### src/rtl/multicycle_ctrl.sv
// Multicycle control FSM: sequences FETCH/DECODE/EXEC/MEM/WB for the RISC datapath,
// with a memory-ready handshake, a wait watchdog and sticky status flags.
module multicycle_ctrl #(
    parameter int OPW      = 4,
    parameter int WAIT_MAX = 15
) (
    input  logic           clk,
    input  logic           rst,
    input  logic [OPW-1:0] opcode,
    input  logic           zero,
    input  logic           mem_ready,
    output logic [1:0]     M2,
    output logic           reg_we,
    output logic           alu_src,
    output logic [1:0]     alu_op,
    output logic           pc_we,
    output logic [1:0]     pc_src,
    output logic           ir_we,
    output logic           mem_re,
    output logic           mem_we,
    output logic [2:0]     state,
    output logic           halted,
    output logic           illegal,
    output logic           mem_err
);

    localparam int CW = $clog2(WAIT_MAX + 1);

    typedef enum logic [2:0] {
        S_FETCH  = 3'd0,
        S_DECODE = 3'd1,
        S_EXEC   = 3'd2,
        S_MEM    = 3'd3,
        S_WB     = 3'd4,
        S_HALT   = 3'd5
    } state_t;

    localparam logic [OPW-1:0] OP_RTYPE = OPW'(0);
    localparam logic [OPW-1:0] OP_ADDI  = OPW'(1);
    localparam logic [OPW-1:0] OP_LW    = OPW'(2);
    localparam logic [OPW-1:0] OP_SW    = OPW'(3);
    localparam logic [OPW-1:0] OP_BEQ   = OPW'(4);
    localparam logic [OPW-1:0] OP_JAL   = OPW'(5);
    localparam logic [OPW-1:0] OP_J     = OPW'(6);
    localparam logic [OPW-1:0] OP_HALT  = OPW'(15);

    state_t         state_q, state_d;
    logic [OPW-1:0] op_q;
    logic [CW-1:0]  wait_q;
    logic           halted_q, illegal_q, mem_err_q;

    logic           set_illegal;
    logic           timeout;
    logic           mem_phase;

    logic [1:0]     m2_c, alu_op_c, pc_src_c;
    logic           reg_we_c, alu_src_c, pc_we_c, ir_we_c, mem_re_c, mem_we_c;

    // Handshake: mem_re/mem_we are held high for the whole access; the access
    // completes on the first cycle mem_ready is sampled high alongside the request.
    assign mem_phase = (state_q == S_FETCH) || (state_q == S_MEM);
    assign timeout   = mem_phase && !mem_ready && (wait_q == CW'(WAIT_MAX));

    always_comb begin
        state_d     = state_q;
        set_illegal = 1'b0;
        m2_c        = 2'd0;
        reg_we_c    = 1'b0;
        alu_src_c   = 1'b0;
        alu_op_c    = 2'd0;
        pc_we_c     = 1'b0;
        pc_src_c    = 2'd0;
        ir_we_c     = 1'b0;
        mem_re_c    = 1'b0;
        mem_we_c    = 1'b0;

        case (state_q)
            S_FETCH: begin
                mem_re_c = 1'b1;
                if (mem_ready) begin
                    ir_we_c = 1'b1;
                    pc_we_c = 1'b1;
                    state_d = S_DECODE;
                end else if (timeout) begin
                    state_d = S_HALT;
                end
            end
            S_DECODE: begin
                case (opcode)
                    OP_RTYPE, OP_ADDI, OP_LW, OP_SW,
                    OP_BEQ, OP_JAL, OP_J:         state_d = S_EXEC;
                    OP_HALT:                      state_d = S_HALT;
                    default: begin
                        set_illegal = 1'b1;
                        state_d     = S_FETCH;
                    end
                endcase
            end
            S_EXEC: begin
                case (op_q)
                    OP_RTYPE: begin
                        alu_op_c = 2'd2;
                        state_d  = S_WB;
                    end
                    OP_ADDI: begin
                        alu_src_c = 1'b1;
                        state_d   = S_WB;
                    end
                    OP_LW, OP_SW: begin
                        alu_src_c = 1'b1;
                        state_d   = S_MEM;
                    end
                    OP_BEQ: begin
                        alu_op_c = 2'd1;
                        pc_we_c  = zero;
                        pc_src_c = 2'd1;
                        state_d  = S_FETCH;
                    end
                    OP_J: begin
                        pc_we_c  = 1'b1;
                        pc_src_c = 2'd2;
                        state_d  = S_FETCH;
                    end
                    OP_JAL: begin
                        // The datapath captures PC into the link path before this update.
                        pc_we_c  = 1'b1;
                        pc_src_c = 2'd2;
                        state_d  = S_WB;
                    end
                    default: state_d = S_FETCH;
                endcase
            end
            S_MEM: begin
                mem_re_c = (op_q == OP_LW);
                mem_we_c = (op_q == OP_SW);
                if (mem_ready) begin
                    state_d = (op_q == OP_LW) ? S_WB : S_FETCH;
                end else if (timeout) begin
                    state_d = S_HALT;
                end
            end
            S_WB: begin
                reg_we_c = 1'b1;
                case (op_q)
                    OP_RTYPE: m2_c = 2'd1;
                    OP_JAL:   m2_c = 2'd2;
                    default:  m2_c = 2'd0;
                endcase
                state_d = S_FETCH;
            end
            S_HALT:  state_d = S_HALT;
            default: state_d = S_FETCH;
        endcase
    end

    always_ff @(posedge clk) begin
        if (rst) begin
            state_q   <= S_FETCH;
            op_q      <= '0;
            wait_q    <= '0;
            halted_q  <= 1'b0;
            illegal_q <= 1'b0;
            mem_err_q <= 1'b0;
        end else begin
            state_q <= state_d;
            if (state_q == S_DECODE) begin
                op_q <= opcode;
            end
            // Saturating wait counter, restarted on any state change or ready.
            if ((state_d != state_q) || mem_ready) begin
                wait_q <= '0;
            end else if (mem_phase && (wait_q != CW'(WAIT_MAX))) begin
                wait_q <= wait_q + CW'(1);
            end
            if (state_d == S_HALT) begin
                halted_q <= 1'b1;
            end
            if (set_illegal) begin
                illegal_q <= 1'b1;
            end
            if (timeout) begin
                mem_err_q <= 1'b1;
            end
        end
    end

    // Reset suppresses every strobe combinationally so an abandoned access ends at once.
    assign M2      = rst ? 2'd0 : m2_c;
    assign reg_we  = rst ? 1'b0 : reg_we_c;
    assign alu_src = rst ? 1'b0 : alu_src_c;
    assign alu_op  = rst ? 2'd0 : alu_op_c;
    assign pc_we   = rst ? 1'b0 : pc_we_c;
    assign pc_src  = rst ? 2'd0 : pc_src_c;
    assign ir_we   = rst ? 1'b0 : ir_we_c;
    assign mem_re  = rst ? 1'b0 : mem_re_c;
    assign mem_we  = rst ? 1'b0 : mem_we_c;

    assign state   = state_q;
    assign halted  = halted_q;
    assign illegal = illegal_q;
    assign mem_err = mem_err_q;

endmodule

### config.mk
export PLATFORM = ihp-sg13g2
export DESIGN_NAME = multicycle_ctrl
export DESIGN_NICKNAME = d
export VERILOG_FILES = /design/src/rtl/multicycle_ctrl.sv
export SDC_FILE = /design/constraint.sdc
export NUM_CORES = 1
export LEC_CHECK = 0
export ABC_AREA = 1
export BUFFER_PORTS_ARGS = -buffer_cell sg13g2_buf_2
export CAP_MARGIN = 10
export CORE_UTILIZATION = 35
export DETAILED_ROUTE_END_ITERATION = 10
export GPL_TIMING_DRIVEN = 1
export SYNTH_ARGS = -nofsm -noshare
export SYNTH_HDL_FRONTEND = slang
export SYNTH_SLANG_ARGS = --single-unit
### constraint.sdc
create_clock -name clk -period 3 [get_ports clk]
set_clock_uncertainty 0.1 [all_clocks]
set_input_delay 0.3 -clock clk [delete_from_list [all_inputs] [get_ports clk]]
set_output_delay 0.3 -clock clk [all_outputs]
set_load 0.01 [all_outputs]
==> results of run 1 <==
==> worst max-delay path by stage <==
stage                        startpoint  endpoint  slack, ns  cells after the start
floorplan           state[2]$_SDFF_PP0_     pc_we       1.71                      6
global placement                    rst     M2[0]       1.57                      6
detailed placement                  rst     M2[0]       1.52                      6
CTS                 state[2]$_SDFF_PP0_     pc_we       1.34                      7
global route        state[2]$_SDFF_PP0_     pc_we       1.17                      7
finish              state[2]$_SDFF_PP0_     pc_we       1.32                      7
==> flip-flops by register name, summed over array words and instances (netlist names) <==
signal   count
state        3
mem_err      1
illegal      1
halted       1
op_q         4
wait_q       4
==> synth_stat cells, drive strengths merged <==
library cell	number
nand4	2
xnor2	1
nand2b	3
xor2	1
inv	18
nor4	2
nor2b	3
dfrbpq	14
tiehi	1
nor2	18
nor3	12
nand3	10
and3	1
o21ai	7
nand2	19
buf	2
a21oi	12
and2	3
==> final cells by class <==
| cell class | instances | share of cell area |
|---|---|---|
| tie | 14 | 0.0509 |
| multi-input combinational | 94 | 0.415 |
| clock buffer | 3 | 0.0136 |
| inverter | 18 | 0.0555 |
| timing repair buffer | 27 | 0.121 |
| sequential | 14 | 0.344 |
==> metal layers <==
layer,wire [um],share of wire,global-route usage,up-vias
Metal5,0,0,0,-
Metal1,-,-,-,502
Metal2,1560,0.48,0.107,406
Metal3,1630,0.50,0.0764,16
Metal4,76,0.023,0,0
==> cell usage in the layout, fill, tap and decap left out, types with 7 or more instances in the layout <==
master     n
nand3_1   10
inv_1     17
nand2_1   16
nor2_1    17
a21oi_1   12
o21ai_1    7
buf_2     28
nor3_1    11
dfrbpq_1  14
tiehi     14
==> power by group <==
part           switching (mW)  internal, mW  total, mW
combinational          0.0425        0.0238     0.0663
sequential            0.00886         0.265      0.274
clock                  0.0361        0.0202     0.0564
total                  0.0875         0.309      0.397
==> metrics by stage <==
stage / util / std cells
floorplan: - / 142
global placement: 0.449 / 167
detailed placement: 0.449 / 167
CTS: 0.456 / 170
global route: 0.456 / 170
finish: 0.456 / 170
==> worst max-delay path, delay by kind of cell (launching register included) <==
family	cells	cell delay [ns]
simple gates	4	0.56
buf+inv	2	0.18
compound gates	1	0.07
flops	1	0.29
==> cell families after synthesis <==
logic type | share of synthesized area
AND/OR/NAND/NOR | 0.381
buffers and inverters | 0.0760
AO/OA/AOI/OAI | 0.105
flip-flops | 0.416
XOR/XNOR | 0.0176
other | 0.00441
==> metrics.md, run 1 <==
| Metric | Value |
|---|---|
| Max stage delay on crit path | 0.29 ns |
| Final hold violation count | 0 |
| Hold path cells | 2 |
| Maxcap violations | 0 |
| Wirelength per Cell | 19.2 um |
| Vias in the first global route | 951 |
| FF-to-FF Start | state[2]$_SDFF_PP0_ |
| Total GRT Usage | 0.0450 |
| Worst-Margin Slew | 0.269 ns |
| Reg2reg path depth | 9 |
| Power Density | 199 nW/um^2 |
| # fillers | 297 |
| HP Start | rst |
| Mapped Avg Cell Area | 12.8 um^2 |
| Postcts setup bufs | 0 |
| Residual DRC count | 0 |
| Synth top area share | 0.416 |
| H-tree depth | 1 |
| Post-synthesis cell type with the largest combined area | dfrbpq_1 |
| Data required, critical path | 2.60 ns |
| FMAX | 0.597 GHz |
| Crit share post-route | 0.558 |
| Hold WC Path Type | input port to flop |
| CP Cell Sequence | nor3_1 > inv_1 > nor4_1 > and2_1 > a21oi_1 > nand2b_1 > buf_2 |
| Status | completed |
| Total wire length | 3.27 mm |
| CP max FO | 5 |
| Antenna viol nets, final | 0 |
| Crit path time final | 1.68 ns |
| Num rows | 17 |
| Max-fanout violation count | 0 |
| Sum Neg Setup Slack | 0 ns |
| Synth top area cells | dfrbpq_1 (42%), nor2_1 (7.5%), nand2_1 (7.0%) |
| Antenna diode count | 0 |
| Initial Util | 0.376 |
| Ys Warns | 1 |
| CTS Hold Bufs | 0 |
| # setup viols final | 0 |
| Initial antenna violation count | 0 |
| Routability Congestion | 0.488 |
| Post-Synthesis Cells | 129 |
| Tot Pwr | 0.397 mW |
| Die area | 10700 um^2 |
| CP Data Arrival Time | 1.28 ns |
| Cell Area, Placed | 1970 um^2 |
| Longest Clk Path Bufs | 2 |
| GRT overflow | 0 |
| RSZ-0062 raised after global routing | false |
| Slew headroom | 0.893 |
| Final worst slack | 1.32 ns |
| Num Clock Sinks | 14 |
| CP max stage cell | dfrbpq_1 |
| CP Class | flop to output port |
| Worst Hold Endpoint | illegal$_SDFFE_PP0P_ |
| I/O pin total | 26 |
| R2R Path End | wait_q[0]$_SDFFE_PP0P_ |
| Non-Filler Cell Area, Final | 2000 um^2 |
| Vias | 924 |
| Reg-to-reg slack, setup | 1.49 ns |
| LEAKAGE | 151 nW |
| WHS | 0.162 ns |
| DR pass1 iterations | 4 |
| Crit start category | flop |
| Final Max Slew Viols | 0 |
| Routed vias/inst | 5.44 |
| Seq. cell area | 686 um^2 |
| Hpwl dp | 2.79 mm |
| Seq/Total Area, Yosys | 0.416 |
| Die Wd | 104 um |
| Pre-CTS setup slack | 1.52 ns |
| Clock-pin slew on the worst setup and hold paths | 0.08 ns |
| Placeable Area | 4380 um^2 |
| Crit. End Element | output port |
| Max VDD drop | 1.45 mV |
| N_taps | 0 |
| Global-route wire length before repair | 5.41 mm |
| Largest net degree at the start of global routing | 9 |
| CTS tree | built |
| Root Driver | buf_2 |
| Nets | 180 |
| Skew-Pair Late Insertion Delay | 0.17 ns |
| Buffers on Ports | 25 |
| Area Overhead vs Synth | 21.1% |
| Starting DRT DRC Count | 56 |
| # resized after CTS | 0 |
| Share of post-route cells with drive strength above 1 | 0.200 |
| Die Y | 104 um |
| Synth Register Bits | 14 |
| Library cells used by synthesis | 22 |
| Synthesized cell area | 1650 um^2 |
| CTS buffer count | 3 |
| Area of the multi-input gates | 829 um^2 |
No activity file was read; power rests on OpenSTA's default activity.
==> run 2: changes to the inputs <==
==> constraint.sdc (replaced) <==
create_clock -name clk -period 1.4 [get_ports clk]
set_clock_uncertainty 0.1 [all_clocks]
set_input_delay 0.14 -clock clk [delete_from_list [all_inputs] [get_ports clk]]
set_output_delay 0.14 -clock clk [all_outputs]
set_load 0.01 [all_outputs]
==> metrics.md, run 2 (synthesis gave the netlist of run 1 again) <==
| Metric | Value |
|---|---|
| Commonest non-fill, non-tap cell in the layout | buf_2 |
| Share of post-route cells with drive strength above 1 | 0.273 (+0.0727) |
| Total wire length | 3.68 mm (+13%) |
| N_taps | 0 (unchanged) |
| Metal2 wire length | 1.83 mm (+17%) |
| Crit. End Element | flop |
| Vias in the first global route | 982 (+3.3%) |
| Crit path time final | 1.38 ns |
| Clock power frac | 0.138 (-0.004) |
| Crit start category | flop |
| DR top layer | Metal4 |
| Reg2reg path depth | 9 (unchanged) |
| Worst Setup EP | wait_q[0]$_SDFFE_PP0P_ |
| Metal4 wire len | 123 um (+62%) |
| Placeable Area | 4380 um^2 (unchanged) |
| HP Start | opcode[0] |
| Die Wd | 104 um (unchanged) |
| Antenna diode count | 0 (unchanged) |
| Internal Power | 0.674 mW (+120%) |
| FMAX | 0.727 GHz |
| H-tree depth | 1 (unchanged) |
| Initial antenna violation count | 0 (unchanged) |
| Status | completed |
| GRT overflow | 0 (unchanged) |
| Initial Util | 0.376 (unchanged) |
| # setup viols final | 0 (unchanged) |
| Max-fanout violation count | 0 (unchanged) |
| Gate power share | 0.189 (+0.022) |
| Data required, critical path | 1.35 ns (-1.25 ns) |
| Die Y | 104 um (unchanged) |
| Power Density | 395 nW/um^2 (+99%) |
| Wirelength per Cell | 19.7 um (+2.3%) |
| Final worst slack | 0.0248 ns (-1.30 ns) |
| Buffers on Ports | 25 (unchanged) |
| Final Core Density | 0.506 (+0.0501) |
| Total GRT Usage | 0.0468 (+0.00175) |
| CTS tree | built |
| Vias | 1004 (+8.7%) |
| Starting DRT DRC Count | 90 (+61%) |
| Routed vias/inst | 5.37 (-1.2%) |
| Sum Neg Setup Slack | 0 ns (unchanged) |
| CTS buffer count | 3 (unchanged) |
| Worst-Margin Slew | 0.222 ns (-0.0465 ns) |
| DR pass1 iterations | 4 (unchanged) |
| Pre-CTS setup slack | 0.0146 ns (-1.50 ns) |
| Maxcap violations | 0 (unchanged) |
| Hold WC Path Type | input port to flop |
| Skew-Pair Late Insertion Delay | 0.17 ns (about the same) |
| Hpwl dp | 2.83 mm (+1.6%) |
| Global-route wire length before repair | 5.52 mm (+2.1%) |
| CP max FO | 6 (+1) |
| Max VDD drop | 8.80 mV (+510%) |
| LEAKAGE | 139 nW (-8.0%) |
| Slew headroom | 0.911 (+0.0185) |
| Largest net degree at the start of global routing | 9 (unchanged) |
| Num Clock Sinks | 14 (unchanged) |
| Die area | 10700 um^2 (unchanged) |
| Root Driver | buf_2 |
| Final hold violation count | 0 (unchanged) |
| RSZ-0062 raised after global routing | true |
| Clock-pin slew on the worst setup and hold paths | 0.08 ns (about the same) |
| Routability Congestion | 0.484 (-0.86%) |
| Net Sw Power | 0.201 mW (+130%) |
| Nets | 197 (+9.4%) |
| Residual DRC count | 0 (unchanged) |
| Flop pwr share | 0.673 (-0.018) |
| CP startpoint | state[1]$_SDFF_PP0_ |
| Area Overhead vs Synth | 34.5% |
| I/O pin total | 26 (unchanged) |
| Antenna viol nets, final | 0 (unchanged) |
| Most frequent cells in the layout | buf_2 (29), nor2_1 (17), buf_1 (16), inv_1 (15) |
| R2R Path End | wait_q[0]$_SDFFE_PP0P_ |
| CP Class | flop to flop |
| Reg-to-reg slack, setup | 0.02 ns (-1.47 ns) |
| Longest Clk Path Bufs | 2 (unchanged) |
| Final Max Slew Viols | 0 (unchanged) |
| Crit share post-route | 0.982 |
| Sw Ratio | 0.230 (+0.00923) |
| CP Data Arrival Time | 1.32 ns (+0.04 ns) |
| FF-to-FF Start | state[1]$_SDFF_PP0_ |
| Wire length on Metal3 | 1.73 mm (+5.9%) |
| Num rows | 17 (unchanged) |
run 2: cell type report:
type / instances / area (um^2)
fillers: 288 / 2160
multi-input cells: 94 / 896
flip-flops and latches: 14 / 691
repair buffers: 44 / 385
inverters: 18 / 114
tie cells: 14 / 102
clock buffers: 3 / 27.2
run 2: power by group through the flow:
stage | sequential (mW) | clock, mW | combinational [mW]
after global routing | 0.589 | 0.141 | 0.188
after CTS | 0.586 | 0.128 | 0.144
after floorplan | 0.595 | 0 | 0.0952
after global placement | 0.598 | 0 | 0.140
after detailed placement | 0.598 | 0 | 0.142
final | 0.589 | 0.121 | 0.165
run 2: worst min-delay path by stage:
stage,endpoint,cells after the start
final,op_q[0]$_SDFFE_PP0P_,3
after global placement,illegal$_SDFFE_PP0P_,2
after CTS,halted$_SDFFE_PP0P_,2
after global routing,op_q[0]$_SDFFE_PP0P_,3
after detailed placement,mem_err$_SDFFE_PP0P_,2
after floorplan,wait_q[3]$_SDFFE_PP0P_,2
run 2: what timing repair did:
action / in CTS / in global routing
setup buffers: 0 / 15
resized for setup: 3 / 13
setup endpoints to repair: 5 / 9
pin swaps: 0 / 8
endpoints found under the hold margin: 0 / 2
hold buffers: 0 / 2
run 2: metal layers:
metal | track usage | vias up
Metal4 | 0 | 0
Metal2 | 0.114 | 447
Metal3 | 0.0778 | 19
Metal5 | 0 | -
Metal1 | - | 538
run 2: critical path: stages (launching register included):
cell and delay, ns:
dfrbpq_2 0.22, buf_2 0.09, nand3_1 0.21, nand2_2 0.08
nand3_1 0.17, nand2_1 0.09, nand2_2 0.06, nand3_1 0.06
nor2_2 0.08, nor3_2 0.09
run 2: per-stage QoR:
step	cell area [um^2]	instances	power (mW)	hold slack (ns)
after floorplan	1740	142	0.691	0.171
after global placement	1970	167	0.738	0.185
after detailed placement	1970	167	0.740	0.188
after CTS	2010	170	0.858	0.00826
after global routing	2220	187	0.918	0.0638
final	2220	187	0.876	0.0711
==> run 3: changes to the inputs <==
==> constraint.sdc (replaced) <==
create_clock -name clk -period 1.3 [get_ports clk]
set_clock_uncertainty 0.1 [all_clocks]
set_input_delay 0.13 -clock clk [delete_from_list [all_inputs] [get_ports clk]]
set_output_delay 0.13 -clock clk [all_outputs]
set_load 0.01 [all_outputs]
==> metrics.md, run 3 (synthesis gave the netlist of run 1 again) <==
| Metric | Value |
|---|---|
| Antenna diode count | 0 (unchanged) |
| Reg2reg path depth | 10 (+1) |
| Failing checks | negative setup slack |
| Buffers on Ports | 25 (unchanged) |
| Status | complete, but fails checks |
| GRT overflow | 0 (unchanged) |
| Worst-Margin Slew | 0.154 ns (-0.0684 ns) |
| Commonest non-fill, non-tap cell in the layout | buf_2 |
| Wirelength per Cell | 19.6 um (-0.15%) |
| Flop pwr share | 0.665 (-0.008) |
| Slew headroom | 0.939 (+0.0273) |
| CP Class | flop to flop |
| Max-fanout violation count | 0 (unchanged) |
| Pre-CTS setup slack | 0.0544 ns (+0.0397 ns) |
| Global-route wire length before repair | 5.64 mm (+2.1%) |
| Initial Util | 0.376 (unchanged) |
| Starting DRT DRC Count | 72 (-20%) |
| Skew-Pair Late Insertion Delay | 0.17 ns (about the same) |
| H-tree depth | 1 (unchanged) |
| RSZ-0062 raised after global routing | true |
| Net Sw Power | 0.222 mW (+10%) |
| Largest net degree at the start of global routing | 9 (unchanged) |
| Vias in the first global route | 984 (+0.20%) |
| Hpwl dp | 2.90 mm (+2.3%) |
| FMAX | 0.754 GHz (+3.7%) |
| Hold path cells | 2 (-1) |
| Placeable Area | 4380 um^2 (unchanged) |
| # fillers | 283 (-1.7%) |
| Area Overhead vs Synth | 36.9% |
| Crit. End Element | flop |
| Final hold violation count | 0 (unchanged) |
| Seq. cell area | 691 um^2 (unchanged) |
| CTS Hold Bufs | 0 (unchanged) |
| Max stage delay on crit path | 0.22 ns (about the same) |
| CTS tree | built |
| Nets | 201 (+2.0%) |
| Hold WC Path Type | input port to flop |
| CP Data Arrival Time | 1.28 ns (-0.04 ns) |
| Routability Congestion | 0.483 (-0.17%) |
| Worst path most repeated cell | nand3_1 |
| Initial antenna violation count | 0 (unchanged) |
| LEAKAGE | 138 nW (-1.1%) |
| Routed vias/inst | 5.36 (-0.24%) |
| Maxcap violations | 0 (unchanged) |
| WHS | 0.0358 ns (-0.0354 ns) |
| Total GRT Usage | 0.0474 (+0.000585) |
| Share of post-route cells with drive strength above 1 | 0.309 (+0.0362) |
| Reg-to-reg slack, setup | -0.03 ns (-0.05 ns) |
| # setup viols final | 4 (+4) |
| Vias | 1023 (+1.9%) |
| Clock power frac | 0.138 (about the same) |
| Longest Clk Path Bufs | 2 (unchanged) |
| Total wire length | 3.75 mm (+2.0%) |
| Crit start category | flop |
| HP Start | rst |
| Die area | 10700 um^2 (unchanged) |
| R2R Path End | wait_q[3]$_SDFFE_PP0P_ |
| Data required, critical path | 1.25 ns (-0.10 ns) |
| Sw Ratio | 0.233 (+0.00300) |
| Internal Power | 0.732 mW (+8.6%) |
| Crit path time final | 1.33 ns (-0.0495 ns) |
| CTS buffer count | 3 (unchanged) |
| CP Cell Sequence | buf_1 > nand3_1 > buf_2 > nand2_2 > nand3_1 > buf_1 > nand3_1 > a21oi_2 > nand2_2 > nor3_2 |
| N_taps | 0 (unchanged) |
| Power Density | 423 nW/um^2 (+7.1%) |
| Die Wd | 104 um (unchanged) |
| Most frequent cells in the layout | buf_2 (32), buf_1 (19), inv_1 (16), nor2_1 (14), tiehi (14) |
| Root Driver | buf_2 |
| Residual DRC count | 0 (unchanged) |
| Clock-pin slew on the worst setup and hold paths | 0.08 ns (about the same) |
| CP max stage cell | dfrbpq_2 |
| DR pass1 iterations | 4 (unchanged) |
| CP max FO | 5 (-1) |
| FF-to-FF Start | state[1]$_SDFF_PP0_ |
| Area of the multi-input gates | 922 um^2 (+2.8%) |
| I/O pin total | 26 (unchanged) |
| Final Max Slew Viols | 0 (unchanged) |
| Num rows | 17 (unchanged) |
| Max VDD drop | 4.55 mV (-48%) |
| Num Clock Sinks | 14 (unchanged) |
| Final worst slack | -0.0257 ns (-0.0505 ns) |
| Worst Hold Endpoint | mem_err$_SDFFE_PP0P_ |
| Tot Pwr | 0.955 mW (+9.0%) |
| Crit share post-route | 1.02 (+0.0375) |
| Gate power share | 0.198 (+0.009) |
| Antenna viol nets, final | 0 (unchanged) |
| Die Y | 104 um (unchanged) |
run 3: changes by cell type in the layout (fill, tap and decap cells not counted), sizes merged:
cell,delta
dlygate4sd3,-2
buf,+6
run 3: layer usage:
metal	track usage	wire length, um	up-vias
Metal1	-	-	544
Metal2	0.113	1860	456
Metal3	0.0801	1770	21
Metal4	0	117	2
Metal5	0	2	-
run 3: power groups by stage:
| stage | sequential, mW | clock, mW | combinational [mW] |
|---|---|---|---|
| floorplan | 0.641 | 0 | 0.102 |
| global placement | 0.644 | 0 | 0.158 |
| detailed placement | 0.644 | 0 | 0.161 |
| CTS | 0.632 | 0.136 | 0.164 |
| global route | 0.636 | 0.149 | 0.214 |
| finish | 0.635 | 0.131 | 0.189 |
run 3: through the flow:
step / setup TNS, ns / cell area, um^2 / instances / utilization
after floorplan: 0 / 1740 / 142 / -
after global placement: 0 / 2030 / 175 / 0.463
after detailed placement: 0 / 2030 / 175 / 0.463
after CTS: 0 / 2090 / 180 / 0.478
after global routing: -0.608 / 2260 / 191 / 0.515
final: -0.0916 / 2260 / 191 / 0.515
run 3: repair_timing:
action,in CTS,in global routing
pin swaps,0,11
setup buffers,2,12
setup endpoints to repair,4,12
cloned,0,0
gates resized for setup,4,19
run 3: worst max path at each step:
stage | depth (start not counted) | start | to | slack (ns)
after CTS | 7 | state[0]$_SDFF_PP0_ | pc_we | 0.007
after global routing | 10 | state[2]$_SDFF_PP0_ | wait_q[3]$_SDFFE_PP0P_ | -0.13
final | 10 | state[1]$_SDFF_PP0_ | wait_q[3]$_SDFFE_PP0P_ | -0.03
after global placement | 8 | state[1]$_SDFF_PP0_ | wait_q[2]$_SDFFE_PP0P_ | 0.1
after floorplan | 9 | state[2]$_SDFF_PP0_ | wait_q[0]$_SDFFE_PP0P_ | 0.1
after detailed placement | 9 | state[2]$_SDFF_PP0_ | wait_q[3]$_SDFFE_PP0P_ | 0.05
run 3: area by class of cell:
| class | count | area share |
|---|---|---|
| Timing Repair Buffer | 48 | 0.178 |
| Inverter | 18 | 0.0499 |
| Tie cell | 14 | 0.0451 |
| Sequential cell | 14 | 0.307 |
| Multi-Input combinational cell | 94 | 0.409 |
| Clock buffer | 3 | 0.0121 |
run 3: critical path, delay by kind of cell (launching register included):
kind / cells / cell delay, ns
AOI/OAI and AO/OA: 1 / 0.09
and+or+nand+nor: 6 / 0.51
DFF: 1 / 0.22
buffers and inverters: 3 / 0.28
